--- src/rtl/program_loader.sv ---
// -----------------------------------------------------------------------------
// program_loader
//
// Host-facing byte-stream loader that sits directly upstream of the accelerator
// core. It parses a framed byte stream into writes to the core's instruction
// memory (32-bit words) and data memory (bytes). It can also launch the core.
//
// Frame formats, in the order the bytes arrive:
//   0x01 LOAD_INSTR : addr, count, then count*4 payload bytes. Each word is
//                     big-endian: its first byte lands in wdata[31:24].
//   0x02 LOAD_DATA  : addr, count, then count payload bytes.
//   0x03 START      : no further bytes. Pulses start, then blocks input until
//                     the core reports halted.
// Any other command byte sets the sticky err flag. The byte is consumed and
// parsing carries on as normal.
//
// Ports
//   clk          in   clock
//   rst_n        in   synchronous active-low reset
//   in_data      in   stream byte
//   in_valid     in   in_data valid
//   in_ready     out  loader accepts a byte this cycle (in_valid && in_ready)
//   instr_we     out  one-cycle instruction-memory write strobe
//   instr_addr   out  instruction write address
//   instr_wdata  out  instruction word
//   mem_we       out  one-cycle data-memory write strobe
//   mem_addr     out  data write address
//   mem_wdata    out  data byte
//   start        out  one-cycle run pulse to the core
//   core_halted  in   level, high once the core has executed HALT
//   busy         out  high whenever the parser is not idle
//   err          out  sticky unknown-command flag, cleared only by reset
// -----------------------------------------------------------------------------
module program_loader #(
    parameter int INSTR_DEPTH  = 16,
    parameter int INSTR_ADDR_W = 4,
    parameter int DATA_DEPTH   = 32,
    parameter int DATA_ADDR_W  = 5
) (
    input  logic                    clk,
    input  logic                    rst_n,
    input  logic [7:0]              in_data,
    input  logic                    in_valid,
    output logic                    in_ready,
    output logic                    instr_we,
    output logic [INSTR_ADDR_W-1:0] instr_addr,
    output logic [31:0]             instr_wdata,
    output logic                    mem_we,
    output logic [DATA_ADDR_W-1:0]  mem_addr,
    output logic [7:0]              mem_wdata,
    output logic                    start,
    input  logic                    core_halted,
    output logic                    busy,
    output logic                    err
);

    localparam logic [7:0] CMD_LOAD_INSTR = 8'h01;
    localparam logic [7:0] CMD_LOAD_DATA  = 8'h02;
    localparam logic [7:0] CMD_START      = 8'h03;

    localparam logic [INSTR_ADDR_W-1:0] INSTR_LAST = INSTR_ADDR_W'(INSTR_DEPTH - 1);
    localparam logic [DATA_ADDR_W-1:0]  DATA_LAST  = DATA_ADDR_W'(DATA_DEPTH - 1);

    typedef enum logic [2:0] {
        S_IDLE,
        S_HDR_ADDR,
        S_HDR_CNT,
        S_PAYLOAD,
        S_START_PULSE,
        S_WAIT_DONE
    } state_t;

    // Parser state
    state_t                  state_q;
    state_t                  state_d;
    logic                    is_instr_q;     // frame kind: 1 = LOAD_INSTR, 0 = LOAD_DATA
    logic [INSTR_ADDR_W-1:0] instr_ptr_q;    // address of the next instruction word
    logic [DATA_ADDR_W-1:0]  data_ptr_q;     // address of the next data byte
    logic [7:0]              remaining_q;    // units (words or bytes) still to write
    logic [1:0]              byte_cnt_q;     // byte position within the current word
    logic [23:0]             asm_q;          // first three bytes of the current word

    // Registered outputs
    logic                    in_ready_q;
    logic                    instr_we_q;
    logic [INSTR_ADDR_W-1:0] instr_addr_q;
    logic [31:0]             instr_wdata_q;
    logic                    mem_we_q;
    logic [DATA_ADDR_W-1:0]  mem_addr_q;
    logic [7:0]              mem_wdata_q;
    logic                    start_q;
    logic                    busy_q;
    logic                    err_q;

    // Combinational helpers
    logic                    accept;
    logic                    unit_done;
    logic [INSTR_ADDR_W-1:0] instr_ptr_d;
    logic [DATA_ADDR_W-1:0]  data_ptr_d;
    logic [31:0]             word_d;

    assign accept    = in_valid && in_ready_q;
    // A data byte is a complete unit on its own. An instruction word is
    // complete only on its fourth byte.
    assign unit_done = is_instr_q ? (byte_cnt_q == 2'd3) : 1'b1;
    assign word_d    = {asm_q, in_data};

    // Address pointers wrap to 0 at the end of each memory. With count larger
    // than the depth, later units silently overwrite earlier ones.
    assign instr_ptr_d = (instr_ptr_q == INSTR_LAST) ? '0 : instr_ptr_q + 1'b1;
    assign data_ptr_d  = (data_ptr_q  == DATA_LAST)  ? '0 : data_ptr_q  + 1'b1;

    // Next-state selection. in_ready and busy are registered from state_d, so
    // they line up exactly with the state they describe.
    always_comb begin
        state_d = state_q;
        case (state_q)
            S_IDLE: begin
                if (accept) begin
                    if (in_data == CMD_LOAD_INSTR || in_data == CMD_LOAD_DATA) begin
                        state_d = S_HDR_ADDR;
                    end else if (in_data == CMD_START) begin
                        state_d = S_START_PULSE;
                    end
                end
            end
            S_HDR_ADDR: begin
                if (accept) begin
                    state_d = S_HDR_CNT;
                end
            end
            S_HDR_CNT: begin
                if (accept) begin
                    state_d = (in_data == 8'h00) ? S_IDLE : S_PAYLOAD;
                end
            end
            S_PAYLOAD: begin
                if (accept && unit_done && remaining_q == 8'd1) begin
                    state_d = S_IDLE;
                end
            end
            S_START_PULSE: begin
                state_d = S_WAIT_DONE;
            end
            S_WAIT_DONE: begin
                // core_halted is first sampled one full cycle after the
                // pulse. This gives the core time to clear a stale halt.
                if (core_halted) begin
                    state_d = S_IDLE;
                end
            end
            default: begin
                state_d = S_IDLE;
            end
        endcase
    end

    always_ff @(posedge clk) begin
        if (!rst_n) begin
            state_q       <= S_IDLE;
            is_instr_q    <= 1'b0;
            instr_ptr_q   <= '0;
            data_ptr_q    <= '0;
            remaining_q   <= 8'd0;
            byte_cnt_q    <= 2'd0;
            asm_q         <= 24'd0;
            in_ready_q    <= 1'b1;
            instr_we_q    <= 1'b0;
            instr_addr_q  <= '0;
            instr_wdata_q <= 32'd0;
            mem_we_q      <= 1'b0;
            mem_addr_q    <= '0;
            mem_wdata_q   <= 8'd0;
            start_q       <= 1'b0;
            busy_q        <= 1'b0;
            err_q         <= 1'b0;
        end else begin
            state_q    <= state_d;
            in_ready_q <= (state_d != S_START_PULSE) && (state_d != S_WAIT_DONE);
            busy_q     <= (state_d != S_IDLE);

            // Strobes are single-cycle unless re-asserted below.
            instr_we_q <= 1'b0;
            mem_we_q   <= 1'b0;
            start_q    <= 1'b0;

            case (state_q)
                S_IDLE: begin
                    if (accept) begin
                        case (in_data)
                            CMD_LOAD_INSTR: is_instr_q <= 1'b1;
                            CMD_LOAD_DATA:  is_instr_q <= 1'b0;
                            CMD_START:      start_q    <= 1'b1;
                            default:        err_q      <= 1'b1;
                        endcase
                    end
                end
                S_HDR_ADDR: begin
                    if (accept) begin
                        // Only the low address bits matter. Both pointers are
                        // loaded so the payload step need not re-check the kind.
                        instr_ptr_q <= in_data[INSTR_ADDR_W-1:0];
                        data_ptr_q  <= in_data[DATA_ADDR_W-1:0];
                    end
                end
                S_HDR_CNT: begin
                    if (accept) begin
                        remaining_q <= in_data;
                        byte_cnt_q  <= 2'd0;
                        asm_q       <= 24'd0;
                    end
                end
                S_PAYLOAD: begin
                    if (accept) begin
                        if (is_instr_q) begin
                            if (unit_done) begin
                                instr_we_q    <= 1'b1;
                                instr_addr_q  <= instr_ptr_q;
                                instr_wdata_q <= word_d;
                                instr_ptr_q   <= instr_ptr_d;
                                remaining_q   <= remaining_q - 8'd1;
                                byte_cnt_q    <= 2'd0;
                                asm_q         <= 24'd0;
                            end else begin
                                // Big-endian: earlier bytes shift toward the MSB.
                                asm_q      <= {asm_q[15:0], in_data};
                                byte_cnt_q <= byte_cnt_q + 2'd1;
                            end
                        end else begin
                            mem_we_q    <= 1'b1;
                            mem_addr_q  <= data_ptr_q;
                            mem_wdata_q <= in_data;
                            data_ptr_q  <= data_ptr_d;
                            remaining_q <= remaining_q - 8'd1;
                        end
                    end
                end
                default: begin
                end
            endcase
        end
    end

    assign in_ready    = in_ready_q;
    assign instr_we    = instr_we_q;
    assign instr_addr  = instr_addr_q;
    assign instr_wdata = instr_wdata_q;
    assign mem_we      = mem_we_q;
    assign mem_addr    = mem_addr_q;
    assign mem_wdata   = mem_wdata_q;
    assign start       = start_q;
    assign busy        = busy_q;
    assign err         = err_q;

endmodule
--- config.mk ---
export PLATFORM = ihp-sg13g2
export DESIGN_NAME = program_loader
export DESIGN_NICKNAME = d
export VERILOG_FILES = /design/src/rtl/program_loader.sv
export SDC_FILE = /design/constraint.sdc
export NUM_CORES = 1
export LEC_CHECK = 0
export BUFFER_PORTS_ARGS = -buffer_cell sg13g2_buf_2
export CORE_ASPECT_RATIO = 1.4
export CORE_MARGIN = 20
export CORE_UTILIZATION = 62
export CTS_CLUSTER_DIAMETER = 80
export CTS_CLUSTER_SIZE = 5
export DETAILED_ROUTE_END_ITERATION = 7
export GPL_TIMING_DRIVEN = 0
export MAX_ROUTING_LAYER = Metal4
export PLACE_DENSITY = 0.95
export SYNTH_ARGS = -nofsm -noshare
export SYNTH_HDL_FRONTEND = slang
export SYNTH_SLANG_ARGS = --single-unit
--- constraint.sdc ---
create_clock -name clk -period 2.3 [get_ports clk]
set_clock_uncertainty 0.1 [all_clocks]
set_input_delay 0.23 -clock clk [delete_from_list [all_inputs] [get_ports clk]]
set_output_delay 0.23 -clock clk [all_outputs]
set_load 0.02 [all_outputs]
# [Yosys cells after proc, flatten, opt, wreduce, memory -nomap -nowiden]
# Index checks and enable logic that the tools add are counted.
# W data, S select, Z words.
[classes] n_addsub=4 eq_ne=21 muxes=40 bitwise=2 reduce_logical=23
[op_table] op="$mux W24" n=4
[op_table] op="$pmux W24 S2" n=1
[op_table] op="$mux W8" n=4
[op_table] op="$mux W3" n=7
[op_table] op="$mux W4" n=5
[op_table] op="$mux W5" n=4
[op_table] op="$reduce_and A4 Y1" n=5
[op_table] op="$pmux W3 S6" n=1
[op_table] op="$eq A8 B1 Y1 const B" n=2
[op_table] op="$eq A8 B2 Y1 const B" n=2
[op_table] op="$pmux W8 S2" n=1
[op_table] op="$reduce_and A3 Y1" n=5
[op_table] op="$ne A2 B2 Y1 const B" n=6
[op_table] op="$mux W2" n=5
[op_table] op="$pmux W5 S2" n=1
[op_table] op="$ne A3 B3 Y1 const B" n=3
[op_table] op="$logic_not A8 Y1" n=1
[op_table] op="$pmux W4 S2" n=1
[op_table] op="$sub A8 B1 Y8 const B" n=1
[op_table] op="$eq A3 B2 Y1 const B" n=2
[op_table] op="$eq A3 B3 Y1 const B" n=2
[op_table] op="$reduce_bool A2 Y1" n=3
[op_table] op="$add A5 B1 Y5 const B" n=1
[op_table] op="$eq A5 B5 Y1 const B" n=1
[op_table] op="other kinds (15)" n=22
[word_totals] register_bits=102 output_inout_bits=55

# [Depth between registers and ports, before layout]
# Gate-level depths: netlist of run 1.
[depth] depth_word=8 depth_mapped=9

# [Worst setup path after synthesis of run 1]
# OpenSTA, ideal clock, no wires.
[synth_path] path_type="register -> register" startpoint="reg in_ready_q (netlist: in_ready)" endpoint="reg instr_addr_q[2] (netlist: instr_addr[2])" setup_time_ps=128 arrival_time_ps=980 t_required_ps=2072 path_slack_ps=1093 stages_incl_launch_ff=8 path_cell_list="dfrbpq_1 and2_1 buf_2 nand3_1 buf_4 buf_8 o21ai_1 a21oi_1"
[synth_between] elab_chain_len=2
[synth_rtl] element="start, declared" line_no="84" source="logic in_ready_q;"
[synth_rtl] element="start signal, assigned" line_no="179" source="in_ready_q <= (state_d != S_START_PULSE) && (state_d != S_WAIT_DONE);"
[synth_rtl] element="$logic_and A1 B1 Y1" line_no="102" source="assign accept = in_valid && in_ready_q;"
[synth_rtl] element="$reduce_and A4 Y1 (no line)"
[synth_rtl] element="end signal, assigned" line_no="218" source="instr_addr_q <= instr_ptr_q;"
[synth_rtl] element="end, declared" line_no="86" source="logic [INSTR_ADDR_W-1:0] instr_addr_q;"
# Every way passes these cells.
# A chain may end at the register's enable or synchronous reset.

# [Final worst setup path of run 1]
[layout_path] startpoint="reg state_q[1]" endpoint="reg instr_wdata_q[15] (netlist: instr_wdata[15])"
[layout_between] elab_chain_len=2
[layout_rtl] element="start, declared" line_no="74" source="state_t state_q;"
[layout_rtl] element="start signal, assigned" line_no="178" source="state_q <= state_d;"
[layout_rtl] element="$eq A3 B2 Y1" line_no="187" source="case (state_q)"
[layout_rtl] element="$reduce_and A4 Y1 (no line)"
[layout_rtl] element="end signal, assigned" line_no="219" source="instr_wdata_q <= word_d;"
[layout_rtl] element="end, declared" line_no="87" source="logic [31:0] instr_wdata_q;"
# Every way passes these cells.

==> flow_metrics.py, run 1 <==
metrics = {
    "timing": {
        "rsz0062_at_grt": "no",
        "finalCritPeriodShare_pct": 85.3,
        "finalSetupViolCount": 0,
        "finalWorstSetupSlack_ps": 337,
        "relSlewSlack_pct": 86.7,
        "worst_pin_slew_ps": 334,
        "fanout_violations": 1,
        "maxSlewViolCount": 0,
        "fmax_ghz": 0.509,
        "final.setup.tns_ps": 0,
        "finalCriticalPeriod_ps": 1960,
        "hold_viol_final": 0,
    },
    "floorplanning": {
        "core_area_um2": 14300,
        "initial_core_util_pct": 63.8,
        "row_count": 37,
        "io_pins": 67,
        "die_h_um": 184,
        "dieArea_um2": 26200,
        "n_tap_cell": 0,
        "die_x_um": 143,
    },
    "worst_setup_path": {
        "cp-start-kind": "flop",
        "crit_path_end_kind": "flop",
        "critPathKind": "flop to flop",
        "arrival_ps": 2030,
        "crit_fanout": 8,
        "required_ps": 2360,
    },
    "cells_and_area": {
        "drive_above_1_share_pct": 17.8,
        "nets": 758,
        "final_util_pct": 80.2,
        "diodes": 0,
        "stdcell_area_um2": 11500,
        "syn2layout_area_growth_pct": 25.7,
        "mostFrequentLayoutCells": "102 x dfrbpq_1, 102 x tiehi, 70 x a21oi_1",
    },
    "routing": {
        "wl_per_cell_um": 26.6,
        "drtPass1Iterations": 4,
        "drc": 0,
        "drtAntennaViolNets": 0,
        "wl_um": 20100,
        "initialDrtViolationCount": 340,
        "via_per_inst": 6.12,
        "vias": 4617,
    },
    "run": {
        "maxCapViolations": 0,
    },
    "global_routing": {
        "overflow": 0,
        "grt_max_degree": 17,
        "antenna_found_initial": 0,
        "grt_pass1_wl_um": 31400,
        "first_global_vias": 4471,
        "track_usage_pct": 15.0,
    },
    "power_and_ir_drop": {
        "irDropWorstVdd_uv": 4280,
        "power_density_nw_per_um2": 356,
        "power.leakage_nw": 262,
    },
    "clocking": {
        "numCtsBuffers": 17,
        "holdBufCountCts": 0,
        "ctsHtreeMaxLevel": 4,
        "cts_setup_buffers": 0,
        "cts.repair.resized": 0,
        "cts_sinks": 102,
        "cts_tree": "built",
        "clkTransAtPathRegs_ps": 30,
        "clock_tree.buffer_depth": 2,
        "root_buffer": "buf_8",
        "clock_latency_ps": 300,
    },
    "hold_path": {
        "hold_path_class": "input port to flop",
    },
    "status": {
        "status": "finished with violations",
        "violations": "fanout limit",
    },
    "logic_synthesis": {
        "yosysSeqAreaShare_pct": 54.8,
        "synthDistinctLibCells": 30,
        "yosysWarnings": 1,
        "ys_ff_latch": 102,
        "syn_avg_cell_area_um2": 17.2,
        "netlist_area_um2": 9120,
        "synthCells": 530,
    },
    "placed_design": {
        "io_buffers": 63,
        "place_area_um2": 10700,
        "globalplace.congestion": 0.627,
        "hpwlAfterDp_um": 15500,
        "pre_cts_slack_ps": 413,
    },
}
-- registers in the layout, indices dropped and copies added, names as in the netlist --
signal and flops:
mem_wdata 8, remaining_q 8, mem_we 1, asm_q 24, instr_ptr_q 4, data_ptr_q 5, instr_we 1, instr_wdata 32
start 1, busy 1, mem_addr 5, state_q 3, instr_addr 4, is_instr_q 1, byte_cnt_q 2, in_ready 1
err 1
-- path summary, 6_finish.rpt --
path              startpoint              end  slack (ps)  depth (start not counted)
setup / recovery  state_q[1]  instr_wdata[15]         340                         12
hold / removal    in_data[7]     mem_wdata[7]          60                          3
setup reg to reg  state_q[1]  instr_wdata[15]         340                         12
hold reg to reg          err              err         190                          2
-- power breakdown --
group	internal (mW)	switching, mW
sequential	2.40	0.00160
combinational	0.0230	0.0742
clock	1.05	0.523
-- metal layers --
metal | wire [µm] | vias to the layer above | global-route usage (%)
Metal5 | 0 | - | -
Metal4 | 1720 | 0 | 0.776
Metal3 | 7220 | 269 | 13.3
Metal2 | 11100 | 2097 | 31.4
Metal1 | - | 2251 | -
-- metrics by stage --
| stage | power [mW] | hold WS [ps] | std cells |
|---|---|---|---|
| after floorplan | 2.48 | 172 | 631 |
| after global placement | 2.51 | 177 | 694 |
| after detailed placement | 2.52 | 179 | 727 |
| after CTS | 4.09 | 57.3 | 754 |
| after global routing | 4.18 | 61.3 | 754 |
| final | 4.08 | 63.6 | 754 |
-- area by class of cell --
cell class	instances	area, µm²
Sequential cell	102	5000
Multi-Input combinational cell	367	3400
Fill cell	544	2830
Timing Repair Buffer	96	811
Clock buffer	17	749
Tie cell	102	740
Buffer	47	650
Inverter	13	70.8
Clock inverter	10	54.4
-- critical path, stage by stage, from the launching register on --
cell and delay, ps:
dfrbpq_1 190, buf_8 80, buf_1 140, and2_1 120, buf_2 90, nand3_1 170
nor2_2 110, buf_8 90, buf_1 210, buf_8 140, buf_1 170, nand2_1 120
a21oi_1 100
-- synth_stat cells (all sizes together) --
library cell | count | share of area (%)
dfrbpq | 102 | 55
a21oi | 80 | 8.6
o21ai | 65 | 6.5
nand2 | 60 | 5.3
nor2 | 52 | 4.2
buf | 47 | 7.1
a22oi | 27 | 3.2
nand2b | 23 | 2.3
inv | 13 | 0.78
nor3 | 10 | 1.2
nor2b | 9 | 0.97
nor4 | 8 | 0.95
and2 | 7 | 0.70
nand3 | 6 | 0.60
or2 | 4 | 0.40
or4 | 4 | 0.64
a21o | 3 | 0.42
nand3b | 3 | 0.42
a221oi | 2 | 0.32
and3 | 2 | 0.28
mux2 | 2 | 0.40
tiehi | 1 | 0.080
-- kinds of logic (layout without fill, tap and decap cells) --
logic type	after synthesis	after routing	share of synthesized area [%]
DFF	102	102	54.8
AOI/OAI and AO/OA	177	177	19.0
and+or+nand+nor	188	188	17.9
buffers and inverters	60	183	7.90
other	1	102	0.0795
muxes	2	2	0.398
No activity file was read; power rests on OpenSTA's default activity.
==> run 2: changes to the inputs <==
CTS_CLUSTER_SIZE = not set   (was 5)
PLACE_DENSITY = 0.87   (was 0.95)
==> flow_metrics.py, run 2 (synthesis results as in run 1) <==
metrics = {
    "status": {
        "status": "finished with violations",
        "violations": "fanout limit",
    },
    "worst_setup_path": {
        "crit_path_end_kind": "flop",
        "critPathKind": "flop to flop",
        "cp-start-kind": "flop",
        "required_ps": 2370,
        "path_cells": "buf_8 > buf_1 > and2_1 > buf_2 > nand3_1 > nor2_2 > buf_8 > buf_1 > buf_8 > buf_1 > nand2_1 > a21oi_1",
        "rrSetupSlack_ps": 310,
        "slowest_delay_ps": 230,
        "cp_slowest_cell": "buf_1",
        "arrival_ps": 2060,
        "crit_fanout": 8,
    },
    "clocking": {
        "numCtsBuffers": 17,
        "root_buffer": "buf_8",
        "ctsHtreeMaxLevel": 4,
        "clkTransAtPathRegs_ps": 30,
        "clock_latency_ps": 300,
        "clock_tree.buffer_depth": 2,
        "cts_sinks": 102,
        "cts_tree": "built",
        "cts.repair.resized": 0,
        "cts_setup_buffers": 0,
        "holdBufCountCts": 0,
    },
    "cells_and_area": {
        "nets": 758,
        "final_util_pct": 80.2,
        "drive_above_1_share_pct": 17.8,
        "diodes": 0,
        "mostFrequentLayoutCells": "102 x dfrbpq_1, 102 x tiehi, 70 x a21oi_1",
        "syn2layout_area_growth_pct": 25.7,
        "nFillCells": 560,
        "largest_reg_flops": 32,
        "fin_cells": 754,
        "stdcell_area_um2": 11500,
    },
    "routing": {
        "vias": 4597,
        "initialDrtViolationCount": 394,
        "drtPass1Iterations": 5,
        "drtAntennaViolNets": 0,
        "wl_per_cell_um": 27.0,
        "drc": 0,
        "wl_um": 20400,
        "via_per_inst": 6.10,
    },
    "timing": {
        "rsz0062_at_grt": "no",
        "fanout_violations": 1,
        "hold_viol_final": 0,
        "final.setup.tns_ps": 0,
        "fmax_ghz": 0.502,
        "maxSlewViolCount": 0,
        "finalCritPeriodShare_pct": 86.6,
        "finalSetupViolCount": 0,
        "relSlewSlack_pct": 87.2,
        "finalCriticalPeriod_ps": 1990,
        "worst_pin_slew_ps": 322,
    },
    "power_and_ir_drop": {
        "switching_share_pct": 14.6,
        "total_power_mw": 4.07,
        "power.leakage_nw": 258,
        "irDropWorstVdd_uv": 5590,
        "clockPowerShare_pct": 38.6,
        "seqPwrFrac_pct": 59.0,
        "internal_power_mw": 3.48,
        "p_switching_mw": 0.595,
        "p_comb_share_pct": 2.3,
        "power_density_nw_per_um2": 355,
    },
    "global_routing": {
        "overflow": 0,
        "track_usage_pct": 15.2,
        "grt_max_degree": 17,
        "antenna_found_initial": 0,
        "grt_pass1_wl_um": 31600,
        "first_global_vias": 4393,
    },
    "hold_path": {
        "hold_path_class": "input port to flop",
    },
    "placed_design": {
        "place_area_um2": 10700,
        "globalplace.congestion": 0.626,
        "hpwlAfterDp_um": 15700,
        "placed_cells": 727,
        "io_buffers": 63,
    },
    "floorplanning": {
        "die_h_um": 184,
        "die_x_um": 143,
        "n_tap_cell": 0,
        "io_pins": 67,
        "initial_core_util_pct": 63.8,
        "dieArea_um2": 26200,
        "core_area_um2": 14300,
        "row_count": 37,
    },
    "run": {
        "maxCapViolations": 0,
    },
}
-- run 2: metrics by stage --
stage / worst slack, ps / hold WS [ps]
6_report: 307 / 66.1
5_1_grt: 180 / 48.7
4_1_cts: 328 / 53.5
3_5_place_dp: 370 / 177
3_3_place_gp: 936 / 177
2_1_floorplan: 1090 / 172
-- run 2: layer usage --
layer / global-route usage [%] / part of all wire [%] / wire [µm] / up-vias
Metal5: - / 0 / 0 / -
Metal4: 0.952 / 8.8 / 1780 / 0
Metal3: 13.1 / 34 / 6900 / 269
Metal2: 32.2 / 57 / 11700 / 2082
Metal1: - / - / - / 2246
-- run 2: layout make-up --
class                           count  area [µm²]  share of cell area (%)
Sequential cell                   102        5000                    43.6
Multi-Input combinational cell    367        3400                    29.6
Clock buffer                       17         749                    6.53
Buffer                             47         650                    5.66
Clock inverter                     10        54.4                   0.474
Timing Repair Buffer               96         811                    7.07
Tie cell                          102         740                    6.45
Inverter                           13        70.8                   0.617
-- run 2: worst max-delay path: cells and delay by family (launching register included) --
kind	cells	cell delay, ps
AOI/OAI and AO/OA	1	80
buffers and inverters	7	970
DFF	1	190
and+or+nand+nor	4	530
-- run 2: path summary, 6_finish.rpt --
path | startpoint | to | depth (start not counted)
max | state_q[1] | instr_wdata[23] | 12
min | in_data[5] | mem_wdata[5] | 3
max reg2reg | state_q[1] | instr_wdata[23] | 12
min reg2reg | err | err | 2
-- run 2: power groups by stage --
stage / logic [mW] / registers, mW / clock network, mW
2_1_floorplan: 0.0542 / 2.43 / 0
3_3_place_gp: 0.0829 / 2.43 / 0
3_5_place_dp: 0.0894 / 2.43 / 0
4_1_cts: 0.0904 / 2.40 / 1.59
5_1_grt: 0.106 / 2.40 / 1.66
6_report: 0.0957 / 2.40 / 1.57
==> run 3: changes to the inputs <==
CORE_UTILIZATION = 64   (was 62)
CTS_BUF_LIST = sg13g2_buf_2   (was not set)
PLACE_DENSITY = 0.9   (was 0.87)
==> flow_metrics.py, run 3 (synthesis results as in run 1) <==
metrics = {
    "routing": {
        "drtPass1Iterations": 5,
        "drtAntennaViolNets": 0,
        "dr_wl_metal3_um": 6960,
        "wl_per_cell_um": 25.6,
        "wl_metal4_um": 2020,
        "initialDrtViolationCount": 340,
        "via_per_inst": 6.09,
        "vias": 4640,
        "drc": 0,
        "wl_um": 19500,
        "wl_metal2_um": 10500,
    },
    "worst_setup_path": {
        "cp_slowest_cell": "dfrbpq_1",
        "crit_family": "buffers and inverters",
        "path_cells": "buf_8 > buf_1 > and2_1 > buf_2 > nand3_1 > nor2_2 > buf_8 > buf_1 > buf_8 > buf_1 > nand2_1 > a21oi_1",
        "crit_fanout": 8,
        "cp.buffers_inverters": 7,
        "critPathKind": "flop to flop",
        "rrSetupSlack_ps": 340,
        "cp-start-kind": "flop",
        "arrival_ps": 2090,
        "crit_path_end_kind": "flop",
        "slowest_delay_ps": 210,
        "required_ps": 2430,
    },
    "status": {
        "status": "finished with violations",
        "violations": "fanout limit",
    },
    "power_and_ir_drop": {
        "switching_share_pct": 15.1,
        "internal_power_mw": 2.56,
        "p_switching_mw": 0.456,
        "power.leakage_nw": 227,
        "p_comb_share_pct": 3.4,
        "power_density_nw_per_um2": 274,
        "irDropWorstVdd_uv": 2310,
        "clockPowerShare_pct": 17.9,
        "seqPwrFrac_pct": 78.6,
    },
    "placed_design": {
        "placed_cells": 727,
        "place_area_um2": 10700,
        "io_buffers": 63,
        "hpwlAfterDp_um": 15200,
        "globalplace.congestion": 0.631,
    },
    "clocking": {
        "clock_latency_ps": 370,
        "holdBufCountCts": 6,
        "root_buffer": "buf_2",
        "numCtsBuffers": 17,
        "cts_tree": "built",
        "clock_tree.buffer_depth": 2,
        "ctsHtreeMaxLevel": 4,
        "cts.repair.resized": 0,
        "cts_sinks": 102,
        "clkTransAtPathRegs_ps": 80,
        "cts_setup_buffers": 0,
    },
    "run": {
        "maxCapViolations": 0,
    },
    "floorplanning": {
        "dieArea_um2": 25500,
        "core_area_um2": 13700,
        "initial_core_util_pct": 66.8,
        "n_tap_cell": 0,
        "die_h_um": 181,
        "io_pins": 67,
        "die_x_um": 141,
        "row_count": 36,
    },
    "cells_and_area": {
        "fin_cells": 762,
        "drive_above_1_share_pct": 17.6,
        "largest_reg_flops": 32,
        "syn2layout_area_growth_pct": 20.6,
        "nets": 766,
        "stdcell_area_um2": 11000,
        "final_util_pct": 80.6,
        "nFillCells": 565,
        "diodes": 0,
        "mostFrequentLayoutCells": "102 x dfrbpq_1, 102 x tiehi, 85 x buf_2",
    },
    "timing": {
        "whs_ps": 73.9,
        "fanout_violations": 1,
        "fmax_ghz": 0.510,
        "maxSlewViolCount": 0,
        "finalSetupViolCount": 0,
        "hold_viol_final": 0,
        "finalCritPeriodShare_pct": 85.2,
        "relSlewSlack_pct": 86.9,
        "worst_pin_slew_ps": 328,
        "final.setup.tns_ps": 0,
        "finalCriticalPeriod_ps": 1960,
        "rsz0062_at_grt": "no",
    },
    "global_routing": {
        "grt_pass1_wl_um": 29900,
        "antenna_found_initial": 0,
        "grt_max_degree": 17,
        "first_global_vias": 4350,
        "track_usage_pct": 14.7,
        "overflow": 0,
    },
    "hold_path": {
        "hold_path_class": "input port to flop",
    },
}
-- run 3: stage by stage --
stage	setup slack, ps	total power [mW]
2_1_floorplan	1090	2.48
3_3_place_gp	908	2.51
3_5_place_dp	395	2.52
4_1_cts	350	3.01
5_1_grt	210	3.09
6_report	339	3.01
-- run 3: path summary, 6_finish.rpt --
kind                                  from         endpoint  depth (start not counted)
worst min-delay path            in_data[1]     mem_wdata[1]                          3
worst max register to register  state_q[1]  instr_wdata[15]                         12
worst min register to register         err              err                          2
worst max-delay path            state_q[1]  instr_wdata[15]                         12
-- run 3: area by class of cell --
cell class	instances	area, µm²	area share, %
flip-flops and latches	102	5000	45.4
multi-input cells	367	3400	30.9
repair buffers	104	942	8.55
tie cells	102	740	6.72
plain buffers	47	650	5.90
clock buffers	17	154	1.40
inverters	13	70.8	0.643
clock inverters	10	54.4	0.494
-- run 3: power groups by stage --
stage	Clock, mW	Sequential, mW	Combinational, mW
global placement	0	2.43	0.0829
floorplan	0	2.43	0.0542
global route	0.610	2.36	0.114
CTS	0.544	2.37	0.0958
finish	0.540	2.37	0.103
detailed placement	0	2.43	0.0894
-- run 3: tightest hold or removal path: stages --
cell	delay, ps
buf_1	160
nand2_2	50
a21oi_1	60
-- run 3: layer usage --
layer	vias to the layer above	part of all wire [%]	global-route usage, %
Metal4	0	10	0.847
Metal3	283	36	12.8
Metal2	2096	54	30.9
Metal5	-	0	-
Metal1	2261	-	-
